$ cat src/rtl/serial_paralelo_if.sv
// serial_paralelo_if -- lane signals between the serial link and the
// receive-side deserializer.
//   data_in    : serial bit stream, MSB of each byte first
//   data_out   : last received data byte, held between strobes
//   valid_out  : one-cycle strobe when data_out takes a new non-comma byte
//   active_out : high while the deserializer is byte-locked
//   idle_out   : high while locked and the last completed byte was a comma
// Modports: slave = deserializer, master = link/byte-domain side.
interface serial_paralelo_if;
  logic       data_in;
  logic [7:0] data_out;
  logic       valid_out;
  logic       active_out;
  logic       idle_out;

  modport slave (
    input  data_in,
    output data_out, valid_out, active_out, idle_out
  );

  modport master (
    output data_in,
    input  data_out, valid_out, active_out, idle_out
  );
endinterface

$ cat src/rtl/serial_paralelo.sv
// serial_paralelo -- receive-side deserializer.
// Hunts the MSB-first bit stream for the comma character, confirms byte
// alignment over LOCK_BC consecutive aligned commas, then presents every
// non-comma byte on data_out with a one-cycle valid_out strobe.
// Ports:
//   clk_32f : bit-rate clock, one serial bit sampled per rising edge
//   reset   : synchronous, active-high
//   bus     : serial_paralelo_if.slave (data_in in; data_out, valid_out,
//             active_out, idle_out out -- all outputs registered)
module serial_paralelo #(
  parameter int unsigned LOCK_BC   = 4,      // legal range 1..15
  parameter logic [7:0]  IDLE_CHAR = 8'hBC
) (
  input  logic               clk_32f,
  input  logic               reset,
  serial_paralelo_if.slave   bus
);

  localparam logic [3:0] LOCK_N = 4'(LOCK_BC);

  typedef enum logic [1:0] {
    SEARCH = 2'd0,  // bit-level hunt for a comma
    SYNC   = 2'd1,  // byte-level confirmation of alignment
    ACTIVE = 2'd2   // locked, delivering bytes
  } state_t;

  state_t     state;
  logic [7:0] sr;
  logic [2:0] bit_cnt;
  logic [3:0] bc_cnt;
  logic [7:0] data_q;
  logic       valid_q;
  logic       active_q;
  logic       idle_q;

  // Byte that would be complete if this edge were a byte boundary.
  logic [7:0] cand;
  logic       is_comma;
  logic       boundary;

  assign cand     = {sr[6:0], bus.data_in};
  assign is_comma = (cand == IDLE_CHAR);
  assign boundary = (bit_cnt == 3'd7);

  // NOTE: all state below is updated with non-blocking assignments so every
  // register samples the pre-edge values of the others; blocking here would
  // make the shift register and the comparisons see partially updated data.
  always_ff @(posedge clk_32f) begin
    if (reset) begin
      state    <= SEARCH;
      sr       <= 8'h00;
      bit_cnt  <= 3'd0;
      bc_cnt   <= 4'd0;
      data_q   <= 8'h00;
      valid_q  <= 1'b0;
      active_q <= 1'b0;
      idle_q   <= 1'b0;
    end else begin
      sr      <= cand;
      valid_q <= 1'b0;

      case (state)
        SEARCH: begin
          if (is_comma) begin
            // The next edge carries bit 7 of a fresh byte.
            bit_cnt <= 3'd0;
            bc_cnt  <= 4'd1;
            if (LOCK_N == 4'd1) begin
              state    <= ACTIVE;
              active_q <= 1'b1;
            end else begin
              state <= SYNC;
            end
          end
        end

        SYNC: begin
          bit_cnt <= bit_cnt + 3'd1;
          if (boundary) begin
            if (is_comma) begin
              // Saturates at LOCK_N because reaching it leaves SYNC.
              if (bc_cnt + 4'd1 >= LOCK_N) begin
                bc_cnt   <= LOCK_N;
                state    <= ACTIVE;
                active_q <= 1'b1;
              end else begin
                bc_cnt <= bc_cnt + 4'd1;
              end
            end else begin
              // A comma matched across a byte boundary lands here.
              bc_cnt <= 4'd0;
              state  <= SEARCH;
            end
          end
        end

        ACTIVE: begin
          bit_cnt <= bit_cnt + 3'd1;
          if (boundary) begin
            if (is_comma) begin
              idle_q <= 1'b1;
            end else begin
              data_q  <= cand;
              valid_q <= 1'b1;
              idle_q  <= 1'b0;
            end
          end
        end

        default: state <= SEARCH;
      endcase
    end
  end

  assign bus.data_out   = data_q;
  assign bus.valid_out  = valid_q;
  assign bus.active_out = active_q;
  assign bus.idle_out   = idle_q;

endmodule

$ cat src/flat_wrapper.sv
// flat-port wrapper written by rule: the top's interface ports become plain ports
module serial_paralelo_flat 
#(
  parameter int unsigned LOCK_BC   = 4,                          
  parameter logic [7:0]  IDLE_CHAR = 8'hBC
)
  (clk_32f, reset, bus_data_in, bus_data_out, bus_valid_out, bus_active_out, bus_idle_out);
  serial_paralelo_if bus_i ();
  input  logic clk_32f;
  input  logic reset;
  input wire logic [$bits(bus_i.data_in)-1:0] bus_data_in;
  output wire logic [$bits(bus_i.data_out)-1:0] bus_data_out;
  output wire logic [$bits(bus_i.valid_out)-1:0] bus_valid_out;
  output wire logic [$bits(bus_i.active_out)-1:0] bus_active_out;
  output wire logic [$bits(bus_i.idle_out)-1:0] bus_idle_out;
  assign bus_i.data_in = bus_data_in;
  assign bus_data_out = bus_i.data_out;
  assign bus_valid_out = bus_i.valid_out;
  assign bus_active_out = bus_i.active_out;
  assign bus_idle_out = bus_i.idle_out;
  serial_paralelo #(.LOCK_BC(LOCK_BC), .IDLE_CHAR(IDLE_CHAR)) u_core (.clk_32f(clk_32f), .reset(reset), .bus(bus_i));
endmodule
$ cat config.mk
export PLATFORM = ihp-sg13g2
export DESIGN_NAME = serial_paralelo_flat
export DESIGN_NICKNAME = d
export VERILOG_FILES = /design/src/rtl/serial_paralelo_if.sv /design/src/rtl/serial_paralelo.sv /design/src/flat_wrapper.sv
export SDC_FILE = /design/constraint.sdc
export NUM_CORES = 1
export LEC_CHECK = 0
export ABC_AREA = 1
export BUFFER_PORTS_ARGS = -buffer_cell sg13g2_buf_2
export CORE_UTILIZATION = 56
export CTS_CLUSTER_DIAMETER = 150
export DETAILED_ROUTE_END_ITERATION = 12
export GPL_TIMING_DRIVEN = 0
export HOLD_SLACK_MARGIN = 0.08
export PLACE_DENSITY = 0.83
export SETUP_SLACK_MARGIN = 0.02
export SYNTH_ARGS = -nofsm -noshare
export SYNTH_HDL_FRONTEND = slang
export SYNTH_SLANG_ARGS = --single-unit
$ cat constraint.sdc
create_clock -name clk_32f -period 1.01 [get_ports clk_32f]
set_input_delay 0.0505 -clock clk_32f [delete_from_list [all_inputs] [get_ports clk_32f]]
set_output_delay 0.0505 -clock clk_32f [all_outputs]
set_load 0.02 [all_outputs]
-- Word level (Yosys, flattened, before mapping)
Cells that the tools add are included.
- flip-flop bits (word level): 27
- bits of input ports: 3
- output and inout bits: 11
- logic and storage cells: 46
- add/sub/neg operators: 2
- order comparisons: 1
- equality and inequality tests: 7
- muxes and demuxes: 14
- bitwise logic cells: 3
- reduce and logical (&&, ||, !) cells: 11
- operator list (kind ; count):
    $mux 4 ; 4
    $eq 8x8->1 const B ; 1
    $mux 2 ; 4
    $pmux 4 s2 ; 1
    $reduce_and 4->1 ; 2
    $pmux 2 s3 ; 1
    $pmux 3 s2 ; 1
    $reduce_and 3->1 ; 2
    $add 4x1->4 const B ; 1
    $ge 4x3->1 const B ; 1
    $ne 2x1->1 const B ; 2
    $reduce_and 2->1 ; 2
    $reduce_bool 2->1 ; 2
    $add 3x1->3 const B ; 1
    $eq 3x3->1 const B ; 1
    $mux 3 ; 1
    $ne 3x3->1 const B ; 1
    $not 1->1 ; 3
    $reduce_or 3->1 ; 1
    $eq 2x1->1 const B ; 1
    $eq 2x2->1 const B ; 1
    $logic_not 2->1 ; 1
    $mux 1 ; 2
    $reduce_or 2->1 ; 1

-- Depth between registers and ports, before layout
Gate-level depths: netlist of the first run.
- depth in word-level cells: 6
- gate-level depth with buffers: 10
- depth with buffers taken out: 10

-- Least setup slack after synthesis of the first run
No wires, ideal clock.
- kind: flip-flop to flip-flop
- start: register u_core.state[1]
- end: register u_core.data_q[0] (netlist: u_core.bus.data_out[0])
- library setup time: 0.130 ns
- arrival: 0.708 ns
- required time: 0.880 ns
- slack: 0.172 ns
- stages on the path, launching flop included: 9
- clock period less this slack: 0.838 ns
- cells stage by stage: dfrbpq_1 > inv_4 > nor2_2 > inv_1 > nor2_2 > nand2_2 > nor2_2 > nand2_1 > o21ai_1
- word-level cells in the longest chain between the ends: 2
- RTL lines (what ; line ; RTL):
    start: declaration ; serial_paralelo.sv:27 ; state_t state;
    start signal: assignment ; serial_paralelo.sv:50 ; state <= SEARCH;
    start signal: assignment ; serial_paralelo.sv:69 ; state <= ACTIVE;
    start signal: assignment ; serial_paralelo.sv:72 ; state <= SYNC;
    $eq 2x2->1 ; serial_paralelo.sv:62 ; case (state)
    $reduce_and 3->1 (no source line) ; - ;
    end signal: assignment ; serial_paralelo.sv:103 ; data_q <= cand;
    end: declaration ; serial_paralelo.sv:31 ; logic [7:0] data_q;
No other way between the ends.
A chain may end at the register's enable or synchronous reset.

-- Final worst setup path of the first run
- start: register u_core.sr[0]
- end: register u_core.state[0]
- word-level cells in the longest chain between the ends: 4
- elaborated cells on any way between the ends: 7
- those cells by class: 3 x eq/ne; 3 x mux; 1 x reduce/logical
- RTL lines (what ; line ; RTL):
    start: declaration ; serial_paralelo.sv:28 ; logic [7:0] sr;
    start signal: assignment ; serial_paralelo.sv:59 ; sr <= cand;
    $eq 8x8->1 * ; serial_paralelo.sv:42 ; assign is_comma = (cand == IDLE_CHAR);
    $mux 2 ; serial_paralelo.sv:80 ; if (is_comma) begin
    $mux 2 ; serial_paralelo.sv:79 ; if (boundary) begin
    $pmux 2 s3 ; serial_paralelo.sv:62 ;
    end signal: assignment ; serial_paralelo.sv:50 ;
    end signal: assignment ; serial_paralelo.sv:69 ;
    end signal: assignment ; serial_paralelo.sv:84 ; state <= ACTIVE;
Every way passes the cells marked *; elsewhere a longest branch is shown, timed or not. The select of a mux whose other input is x is not followed.

==> qor.txt, run 1 <==
Clock edge transition at the registers on the reported setup and hold paths: 70 ps
Hold Violations, Final: 0
Max-capacitance violation count: 0
Number of remaining DRC errors: 0
Slew Limit Headroom: 93.1%
Tap Count: 0
Netlist area before placement: 0.00224 sq mm
Layout-stage area growth over the synthesis result: 27.9%
Starting density of the core: 59.0%
Placed standard-cell area: 0.00256 sq mm
Pre-CTS setup slack: -66.0 ps
Global-route wire length before repair: 5.84 mm
Worst Hold Class: in -> reg
Required time at the worst-slack endpoint: 1090 ps
Number of rows in the core area: 16
Count of different cell masters after synthesis: 20
Data arrival time at the worst-slack endpoint: 1060 ps
Setup repair after global routing missed its margin: yes
Post-route fraction of the period consumed by the critical path: 97.1%
Horizontal die dimension: 98.3 microns
Startpoint of the most critical register-to-register path: u_core.sr[0]$_SDFF_PP0_
Total congestion overflow: 0
Count of final max-slew check failures: 0
Worst reg2reg path depth: 9
Total routing usage reported by global routing: 5.61%
Depth of the CTS H-tree: 2
Pin count of the biggest net entering global routing: 9
Metal2 usage in global routing: 15.3%
Standard cell core area: 0.00380 sq mm
Number of instances in the synthesized netlist: 143
Cell count of the worst hold path: 8
Input/output buffers: 13
Max-fanout violation count: 0
Top-Level Pins: 14
Final setup fails: 0
Worst setup margin: 29.3 ps
Cts bufs inserted: 5
Metal4 usage in global routing: 0.259%
Share of post-route cells with drive strength above 1: 32.9%
Time the worst path needs with I/O delays and setup: 981 ps
Share of synthesized area occupied by flip-flops and latches: 56.8%
Layout Skew: 6.69 ps
Transition time at the pin with the least slew margin: 174 ps
Total iterations of the first detailed-routing run: 4
CTS root buf: sg13g2_buf_2
Number of warning messages in the yosys log: 1
CTS sink count: 26
Power density cells: 652 mW/mm^2
Total negative slack for setup checks: 0 ps
Endpoint class of the critical path: register
FF-to-FF setup slack: 30 ps
Average detailed-routed wire length per instance: 18.2 microns
Count of fill cells added during filler insertion: 163
Routability Congestion: 0.452
TritonCTS clock tree: done
Average via count per standard cell: 4.97
Setup CP Type: reg -> reg
Mean instance size in the synthesized netlist: 15.7 sq um
Startpoint kind of the worst setup timing path: register
Metal3 routing resource usage after global routing: 7.89%
DP HPWL: 2.72 mm
Antenna Violating Nets Remaining: 0
Number of buffers on the longest clock path: 2
Layer with the highest usage after global routing: Metal2
Area of the die: 0.00966 sq mm
Total non-filler cell area in the finished layout: 0.00287 sq mm
Via total after detailed routing: 1028
Clock latency of the later-clocked register in the worst-skew pair: 200 ps
Number of storage elements in the synthesis netlist: 26
Crit Path Max Fanout: 3
Number of nets in the finished design: 210
Highest ir drop seen on vdd: 5.21 mV
End of the worst register-to-register path: u_core.state[0]$_SDFFE_PP0P_
Worst min-delay path startpoint: bus_data_in
Outcome: complete, no violations
Number of global-route vias before repair: 1012
F_max: 1020 MHz
Predominant post-synthesis flop cell: sg13g2_dfrbpq_1
Endpoint of the worst hold-timing path: u_core.state[1]$_SDFFE_PP0P_
Antenna cells: 0
Total length of routed wires: 3.77 mm
Die height: 98.3 microns
DR iter-0 viols: 76
Initial antenna violation count: 0
Static leakage power: 76.3 nW
==> per-stage QoR <==
step / std cells / hold WS, ps / utilization (%) / total power (W)
finish: 207 / 255 / 75.4 / 0.00187
global route: 207 / 257 / 75.4 / 0.00194
detailed placement: 184 / 221 / 67.4 / 0.00156
floorplan: 168 / 103 / - / 0.00153
CTS: 196 / 229 / 71.1 / 0.00186
global placement: 181 / 220 / 66.8 / 0.00155
==> metal layers <==
layer	up-vias	routed length (microns)
Metal3	31	1390
Metal1	565	-
Metal5	-	0
Metal2	432	2160
Metal4	0	219
==> worst max path at each step <==
stage	end	cells past startpoint	startpoint	slack, ps
2_1_floorplan	u_core.bus.data_out[0]$_SDFFE_PP0P_	8	u_core.state[1]$_SDFFE_PP0P_	170
3_3_place_gp	u_core.bus.data_out[2]$_SDFFE_PP0P_	8	u_core.bit_cnt[0]$_SDFFE_PP0P_	40
3_5_place_dp	u_core.bus.data_out[3]$_SDFFE_PP0P_	9	u_core.state[1]$_SDFFE_PP0P_	-70
4_1_cts	u_core.bus.data_out[3]$_SDFFE_PP0P_	9	u_core.state[1]$_SDFFE_PP0P_	20
5_1_grt	u_core.state[0]$_SDFFE_PP0P_	9	u_core.sr[0]$_SDFF_PP0_	-50
6_report	u_core.state[0]$_SDFFE_PP0P_	9	u_core.sr[0]$_SDFF_PP0_	30
==> layout make-up <==
| class | instances | area [sq um] | share of cell area (%) |
|---|---|---|---|
| multi-input cells | 93 | 865 | 30.2 |
| flip-flops and latches | 26 | 1290 | 45.0 |
| clock buffers | 5 | 45.4 | 1.58 |
| repair buffers | 32 | 318 | 11.1 |
| inverters | 22 | 143 | 5.00 |
| tie cells | 26 | 189 | 6.58 |
| clock inverters | 2 | 10.9 | 0.380 |
| plain buffers | 1 | 7.26 | 0.253 |
==> kinds of logic after synthesis <==
family	after synthesis	share of synthesized area (%)
AND/OR/NAND/NOR	74	28.2
XOR/XNOR	1	0.647
flip-flops	26	56.8
buffers and inverters	23	6.55
other	1	0.324
AO/OA/AOI/OAI	18	7.52
==> synth_stat cells, types with 2 or more instances <==
cell type / n / area (sq um)
sg13g2_o21ai_1: 10 / 90.7
sg13g2_nand2_1: 28 / 203
sg13g2_dfrbpq_1: 26 / 1270
sg13g2_nand2_2: 7 / 76.2
sg13g2_nor2_1: 16 / 116
sg13g2_inv_4: 2 / 21.8
sg13g2_inv_1: 15 / 81.6
sg13g2_nor2b_1: 5 / 45.4
sg13g2_nor3_1: 5 / 45.4
sg13g2_nor2_2: 7 / 76.2
sg13g2_nand3_1: 3 / 27.2
sg13g2_inv_2: 5 / 36.3
sg13g2_a21oi_1: 7 / 63.5
==> cell usage in the layout, fill, tap and decap left out, drive strengths merged <==
| cell type | instances |
|---|---|
| nand4 | 1 |
| a21oi | 8 |
| dfrbpq | 26 |
| dlygate4sd3 | 3 |
| o21ai | 10 |
| nor2 | 23 |
| inv | 24 |
| nand2 | 35 |
| nor2b | 5 |
| tiehi | 26 |
| xnor2 | 1 |
| nor3 | 6 |
| buf | 35 |
| nand2b | 1 |
| nand3 | 3 |
==> power by group <==
group | internal, W | switching [W] | total, W
clock network | 0.000106 | 0.000200 | 0.000305
logic | 0.0000493 | 0.0000888 | 0.000138
registers | 0.00141 | 0.0000123 | 0.00143
total | 0.00157 | 0.000301 | 0.00187
==> critical path: stages (launching register included) <==
cell and delay (ps):
sg13g2_dfrbpq_2 210, sg13g2_inv_4 30, sg13g2_nand2_2 50, sg13g2_nor2_1 140, sg13g2_a21oi_2 110, sg13g2_nor2_2 80, sg13g2_nand2_1 80, sg13g2_nand2_1 60
sg13g2_nand2_1 50, sg13g2_nor2b_1 50
==> flip-flops by register name (all words and copies together) (netlist names) <==
register / count
u_core.bus.valid_out: 1
u_core.state: 2
u_core.sr: 7
u_core.bus.data_out: 8
u_core.bus.active_out: 1
u_core.bus.idle_out: 1
u_core.bit_cnt: 3
u_core.bc_cnt: 3
==> timing repair <==
action                                 in CTS  in global routing
setup endpoints to repair                  10                 16
pin swaps                                   0                  9
hold buffers                                3                  0
resized for setup                           7                 22
setup buffers                               2                 11
endpoints found under the hold margin       6                  0
Power figures use the tool's default switching activity.
==> run 2: changes to the inputs <==
Settings changed: CORE_UTILIZATION 56 to 58, CTS_BUF_LIST set to sg13g2_buf_4, PLACE_DENSITY 0.83 to 0.86.
==> run 2 against run 1 <==
Net effect: via count is 9.8% higher; cell count is 0.48% higher; critical path depth is 1 lower; core utilization is 1.8 points higher; clock skew is 2.6 ps lower; final area is 0.76% higher; wire length is 12% higher; first-iteration DRC count is 110% higher; critical path type unchanged.
==> qor.txt, run 2 (synthesis gave the netlist of run 1 again) <==
CTS root buf: sg13g2_buf_4 (was sg13g2_buf_2)
Worst reg2reg path depth: 8 (was 9)
Setup repair after global routing missed its margin: yes (unchanged)
Cts bufs inserted: 5 (unchanged)
Count of fill cells added during filler insertion: 147 (was 163)
FF-to-FF setup slack: 4 ps (was 30 ps)
Endpoint class of the critical path: register (unchanged)
Final core utilization: 77.2% (was 75.4%)
Clock latency of the later-clocked register in the worst-skew pair: 190 ps (was 200 ps)
Via total after detailed routing: 1129 (was 1028)
Top-Level Pins: 14 (unchanged)
Layout Skew: 4.08 ps (was 6.69 ps)
Endpoint of the worst hold-timing path: u_core.bc_cnt[1]$_SDFFE_PP0P_ (was u_core.state[1]$_SDFFE_PP0P_)
Slew Limit Headroom: 92.3% (was 93.1%)
Input/output buffers: 13 (unchanged)
Number of flip-flops under the largest register name: 8 (unchanged)
Sum of routed wire segments on Metal2: 2.42 mm (was 2.16 mm)
Worst Hold Class: in -> reg (unchanged)
Total iterations of the first detailed-routing run: 4 (unchanged)
Die height: 97.2 microns (was 98.3 microns)
Total length of routed wires: 4.23 mm (was 3.77 mm)
PnR Total Power: 0.00198 W (was 0.00187 W)
Max-fanout violation count: 0 (unchanged)
Antenna cells: 0 (unchanged)
Slowest cell on crit path: sg13g2_dfrbpq_2 (unchanged)
Metal3 WL post-DR: 1.54 mm (was 1.39 mm)
Clock edge transition at the registers on the reported setup and hold paths: 50 ps (was 70 ps)
Max-capacitance violation count: 0 (unchanged)
Worst min-delay path startpoint: bus_data_in (unchanged)
Number of rows in the core area: 16 (unchanged)
CTS sink count: 26 (unchanged)
Total congestion overflow: 0 (unchanged)
Total non-filler cell area in the finished layout: 0.00289 sq mm (was 0.00287 sq mm)
Highest ir drop seen on vdd: 6.14 mV (was 5.21 mV)
Share of post-route cells with drive strength above 1: 30.3% (was 32.9%)
Crit Path Max Fanout: 4 (was 3)
TritonCTS clock tree: done (unchanged)
Startpoint of the most critical register-to-register path: u_core.sr[2]$_SDFF_PP0_ (was u_core.sr[0]$_SDFF_PP0_)
Critical Path Max Stage Delay: 210 ps (about the same)
Setup CP Type: reg -> reg (unchanged)
Standard cell core area: 0.00374 sq mm (was 0.00380 sq mm)
Placed standard-cell area: 0.00256 sq mm (unchanged)
Outcome: complete, no violations (unchanged)
Commonest cells after routing, fill and taps aside: sg13g2_nand2_1, sg13g2_tiehi, sg13g2_dfrbpq_1 (was sg13g2_tiehi, sg13g2_nand2_1, sg13g2_buf_2)
CP cell instances: nand2_1 -> nor2_2 -> nand2_2 -> nand2_2 -> o21ai_1 -> inv_2 -> nand2_1 -> a21oi_1 (was inv_4 -> nand2_2 -> nor2_1 -> a21oi_2 -> nor2_2 -> nand2_1 -> nand2_1 -> nand2_1 -> nor2b_1)
Layout-stage area growth over the synthesis result: 28.9% (was 27.9%)
Data arrival time at the worst-slack endpoint: 1060 ps (about the same)
Average via count per standard cell: 5.43 (was 4.97)
Total routing usage reported by global routing: 5.76% (was 5.61%)
Routability Congestion: 0.451 (was 0.452)
Power density cells: 684 mW/mm^2 (was 652 mW/mm^2)
Horizontal die dimension: 97.2 microns (was 98.3 microns)
Initial antenna violation count: 0 (unchanged)
DR iter-0 viols: 163 (was 76)
Average detailed-routed wire length per instance: 20.3 microns (was 18.2 microns)
Metal4 Routed Length: 267 microns (was 219 microns)
Static leakage power: 72.9 nW (was 76.3 nW)
Tap Count: 0 (unchanged)
DP HPWL: 2.66 mm (was 2.72 mm)
End of the worst register-to-register path: u_core.bit_cnt[1]$_SDFFE_PP0P_ (was u_core.state[0]$_SDFFE_PP0P_)
Highest routed layer: Metal4 (unchanged)
Number of global-route vias before repair: 996 (was 1012)
Antenna Violating Nets Remaining: 0 (unchanged)
Total negative slack for setup checks: 0 ps (unchanged)
Startpoint kind of the worst setup timing path: register (unchanged)
Global-route wire length before repair: 5.90 mm (was 5.84 mm)
Area of the die: 0.00944 sq mm (was 0.00966 sq mm)
Hold Violations, Final: 0 (unchanged)
Post-route fraction of the period consumed by the critical path: 99.6% (was 97.1%)
Required time at the worst-slack endpoint: 1060 ps (was 1090 ps)
Count of final max-slew check failures: 0 (unchanged)
Cell count of the worst hold path: 8 (unchanged)
Pin count of the biggest net entering global routing: 9 (unchanged)
Number of remaining DRC errors: 0 (unchanged)
Number of nets in the finished design: 211 (was 210)
F_max: 994 MHz (was 1020 MHz)
Minimum hold slack: 263 ps (was 255 ps)
Time the worst path needs with I/O delays and setup: 1010 ps (was 981 ps)
Transition time at the pin with the least slew margin: 193 ps (was 174 ps)
Starting density of the core: 59.9% (was 59.0%)
Depth of the CTS H-tree: 2 (unchanged)
Final setup fails: 0 (unchanged)
Number of buffers on the longest clock path: 2 (unchanged)
==> run 2: area by class of cell <==
type | count | area [sq um] | area share [%]
sequential | 26 | 1290 | 44.6
buffer | 1 | 7.26 | 0.251
tie | 26 | 189 | 6.53
clock buffer | 5 | 72.6 | 2.51
clock inverter | 2 | 10.9 | 0.377
inverter | 22 | 142 | 4.90
multi-input combinational | 93 | 849 | 29.4
timing repair buffer | 33 | 332 | 11.5
==> run 2: power breakdown <==
group          total [W]  switching (W)  internal, W
sequential       0.00144      0.0000133      0.00142
clock           0.000405       0.000216     0.000189
combinational   0.000136      0.0000868    0.0000492
==> run 2: critical path: cells and delay by family, from the launching register on <==
kind            cells  cell delay, ps
flops               1             210
compound gates      2             200
buf+inv             1              60
simple gates        5             400
==> run 2: per-layer routing <==
layer | global-route usage, % | vias up
Metal5 | 0 | -
Metal2 | 16.0 | 506
Metal3 | 8.08 | 54
Metal4 | 0 | 0
Metal1 | - | 569
==> run 2: worst max-delay path by stage <==
stage	from	to	cells past startpoint
2_1_floorplan	u_core.state[1]$_SDFFE_PP0P_	u_core.bus.data_out[0]$_SDFFE_PP0P_	8
5_1_grt	u_core.bit_cnt[1]$_SDFFE_PP0P_	u_core.bus.data_out[7]$_SDFFE_PP0P_	9
3_3_place_gp	u_core.bit_cnt[0]$_SDFFE_PP0P_	u_core.bus.data_out[1]$_SDFFE_PP0P_	8
3_5_place_dp	u_core.state[1]$_SDFFE_PP0P_	u_core.bus.data_out[5]$_SDFFE_PP0P_	9
4_1_cts	u_core.bit_cnt[1]$_SDFFE_PP0P_	u_core.bus.data_out[7]$_SDFFE_PP0P_	9
6_report	u_core.sr[2]$_SDFF_PP0_	u_core.bit_cnt[1]$_SDFFE_PP0P_	8
==> run 2: through the flow <==
| step | worst slack [ps] | cells |
|---|---|---|
| 3_5_place_dp | -50.0 | 184 |
| 6_report | 3.68 | 208 |
| 2_1_floorplan | 172 | 168 |
| 4_1_cts | 21.1 | 194 |
| 5_1_grt | -69.6 | 208 |
| 3_3_place_gp | 48.5 | 181 |
==> run 2: repair_timing <==
item | 4_1_cts | 5_1_grt
gates resized for setup | 6 | 17
pin swaps | 0 | 8
setup buffers | 0 | 14
hold buffers | 3 | 0
endpoints found under the setup margin | 9 | 17
endpoints found under the hold margin | 6 | 0
==> run 3: changes to the inputs <==
Settings changed: PLACE_DENSITY 0.86 to 0.82.
==> run 3 against run 2 <==
Net effect: first-iteration DRC count down 30%; fmax is 5.2% higher; global-route usage decreased by 0.21 points; final area down 2.5%; cell count fell by 4.3%; core utilization down 1.9 points; clock power is 1% higher; critical endpoint is now u_core.bus.data_out[7]$_SDFFE_PP0P_; largest cell class unchanged; largest power group unchanged.
==> qor.txt, run 3 (synthesis gave the netlist of run 1 again) <==
Antenna Violating Nets Remaining: 0 (unchanged)
Die height: 97.2 microns (unchanged)
Antenna cells: 0 (unchanged)
Area of the die: 0.00944 sq mm (unchanged)
Outcome: complete, no violations (unchanged)
Clock latency of the later-clocked register in the worst-skew pair: 200 ps (was 190 ps)
Count of final max-slew check failures: 0 (unchanged)
Setup repair after global routing missed its margin: yes (unchanged)
TritonCTS clock tree: done (unchanged)
Number of buffers on the longest clock path: 2 (unchanged)
Commonest cells after routing, fill and taps aside: sg13g2_tiehi, sg13g2_nand2_1, sg13g2_dfrbpq_1 (was sg13g2_nand2_1, sg13g2_tiehi, sg13g2_dfrbpq_1)
Endpoint class of the critical path: register (unchanged)
Time the worst path needs with I/O delays and setup: 957 ps (was 1010 ps)
Tap Count: 0 (unchanged)
Top-Level Pins: 14 (unchanged)
Average via count per standard cell: 5.14 (was 5.43)
Standard cell core area: 0.00374 sq mm (unchanged)
DP HPWL: 2.55 mm (was 2.66 mm)
Worst Hold Class: in -> reg (unchanged)
Input/output buffers: 13 (unchanged)
Power density cells: 698 mW/mm^2 (was 684 mW/mm^2)
Number of nets in the finished design: 202 (was 211)
Most common cell after layout, fill and taps aside: sg13g2_tiehi
Transition time at the pin with the least slew margin: 199 ps (was 193 ps)
Routability Congestion: 0.436 (was 0.451)
Number of remaining DRC errors: 0 (unchanged)
Max-capacitance violation count: 0 (unchanged)
Max-fanout violation count: 0 (unchanged)
Highest ir drop seen on vdd: 3.52 mV (was 6.14 mV)
PnR Total Power: 0.00197 W (was 0.00198 W)
Slew Limit Headroom: 92.1% (was 92.3%)
Depth of the CTS H-tree: 2 (unchanged)
Global-route wire length before repair: 5.69 mm (was 5.90 mm)
Final setup fails: 0 (unchanged)
Static leakage power: 76.1 nW (was 72.9 nW)
Count of fill cells added during filler insertion: 153 (was 147)
Clock edge transition at the registers on the reported setup and hold paths: 50 ps (about the same)
Initial antenna violation count: 0 (unchanged)
Horizontal die dimension: 97.2 microns (unchanged)
Startpoint kind of the worst setup timing path: register (unchanged)
Layout Skew: 3.73 ps (was 4.08 ps)
Share of post-route cells with drive strength above 1: 31.7% (was 30.3%)
F_max: 1050 MHz (was 994 MHz)
Required time at the worst-slack endpoint: 1070 ps (was 1060 ps)
Pin count of the biggest net entering global routing: 9 (unchanged)
Via total after detailed routing: 1023 (was 1129)
Average detailed-routed wire length per instance: 18.1 microns (was 20.3 microns)
Metal3 WL post-DR: 1.42 mm (was 1.54 mm)
Total negative slack for setup checks: 0 ps (unchanged)
Number of flip-flops under the largest register name: 8 (unchanged)
CTS sink count: 26 (unchanged)
Layout-stage area growth over the synthesis result: 25.6% (was 28.9%)
Starting density of the core: 59.9% (unchanged)
Total congestion overflow: 0 (unchanged)
Total routing usage reported by global routing: 5.55% (was 5.76%)
Data arrival time at the worst-slack endpoint: 1020 ps (was 1060 ps)
Total iterations of the first detailed-routing run: 4 (unchanged)
Number of global-route vias before repair: 1022 (was 996)
Post-route fraction of the period consumed by the critical path: 94.7% (was 99.6%)
Hold Violations, Final: 0 (unchanged)
Sum of routed wire segments on Metal2: 2.01 mm (was 2.42 mm)
FF-to-FF setup slack: 50 ps (was 4 ps)
Total length of routed wires: 3.60 mm (was 4.23 mm)
Setup CP Type: reg -> reg (unchanged)
Placed standard-cell area: 0.00256 sq mm (unchanged)
DR iter-0 viols: 114 (was 163)
Cts bufs inserted: 5 (unchanged)
Total non-filler cell area in the finished layout: 0.00282 sq mm (was 0.00289 sq mm)
Metal4 Routed Length: 174 microns (was 267 microns)
CTS root buf: sg13g2_buf_4 (unchanged)
Number of rows in the core area: 16 (unchanged)
Crit Path Max Fanout: 8 (was 4)
==> run 3: cell types whose count changed in the layout (fill, tap and decap cells not counted), sizes merged <==
cell  previous run  this run
buf             36        27
==> run 3: final cells by class <==
type                            count  area [sq um]  share of cell area, %
Buffer                              1          7.26                  0.258
Clock buffer                        5          72.6                   2.58
Clock inverter                      2          10.9                  0.386
Inverter                           22           147                   5.22
Multi-Input combinational cell     93           853                   30.3
Sequential cell                    26          1290                   45.8
Tie cell                           26           189                   6.70
Timing Repair Buffer               24           249                   8.82
==> run 3: final timing paths <==
path / depth (start not counted) / to / startpoint
max reg2reg: 9 / u_core.bus.data_out[7]$_SDFFE_PP0P_ / u_core.bit_cnt[1]$_SDFFE_PP0P_
min reg2reg: 2 / u_core.bus.active_out$_SDFFE_PP0P_ / u_core.bus.active_out$_SDFFE_PP0P_
max: 9 / u_core.bus.data_out[7]$_SDFFE_PP0P_ / u_core.bit_cnt[1]$_SDFFE_PP0P_
min: 8 / u_core.state[1]$_SDFFE_PP0P_ / bus_data_in
==> run 3: per-stage QoR <==
step / hold slack (ps) / std cells / utilization (%) / setup WS [ps]
2_1_floorplan: 103 / 168 / - / 172
3_3_place_gp: 222 / 181 / 67.9 / 45.1
3_5_place_dp: 222 / 184 / 68.5 / -33.0
4_1_cts: 242 / 194 / 72.2 / 27.2
5_1_grt: 289 / 199 / 75.2 / -19.9
6_report: 260 / 199 / 75.2 / 53.3
==> run 3: repair_timing <==
action                                 4_1_cts  5_1_grt
endpoints found under the hold margin        6        0
setup buffers                                0        5
pin swaps                                    0        8
hold buffers                                 3        0
resized for setup                            5       20
setup endpoints to repair                    8       17
==> run 3: per-layer routing <==
| layer | global-route usage (%) | part of all wire (%) |
|---|---|---|
| Metal5 | 0 | 0 |
| Metal3 | 8.55 | 39 |
| Metal4 | 0 | 4.8 |
| Metal2 | 14.4 | 56 |
==> run 3: power breakdown <==
part	switching (W)	internal [W]	total [W]
combinational	0.0000826	0.0000427	0.000125
clock	0.000220	0.000189	0.000409
sequential	0.0000119	0.00142	0.00143
total	0.000314	0.00165	0.00197
==> run 3: worst max-delay path, cell delays in order (launching register included) <==
cell and delay, ps:
sg13g2_dfrbpq_2 190, sg13g2_nand2_2 50, sg13g2_inv_2 30, sg13g2_nand2_2 80
sg13g2_nor2_2 90, sg13g2_nand2_2 80, sg13g2_nor2_2 90, sg13g2_buf_8 100
sg13g2_nand2_1 60, sg13g2_o21ai_1 50
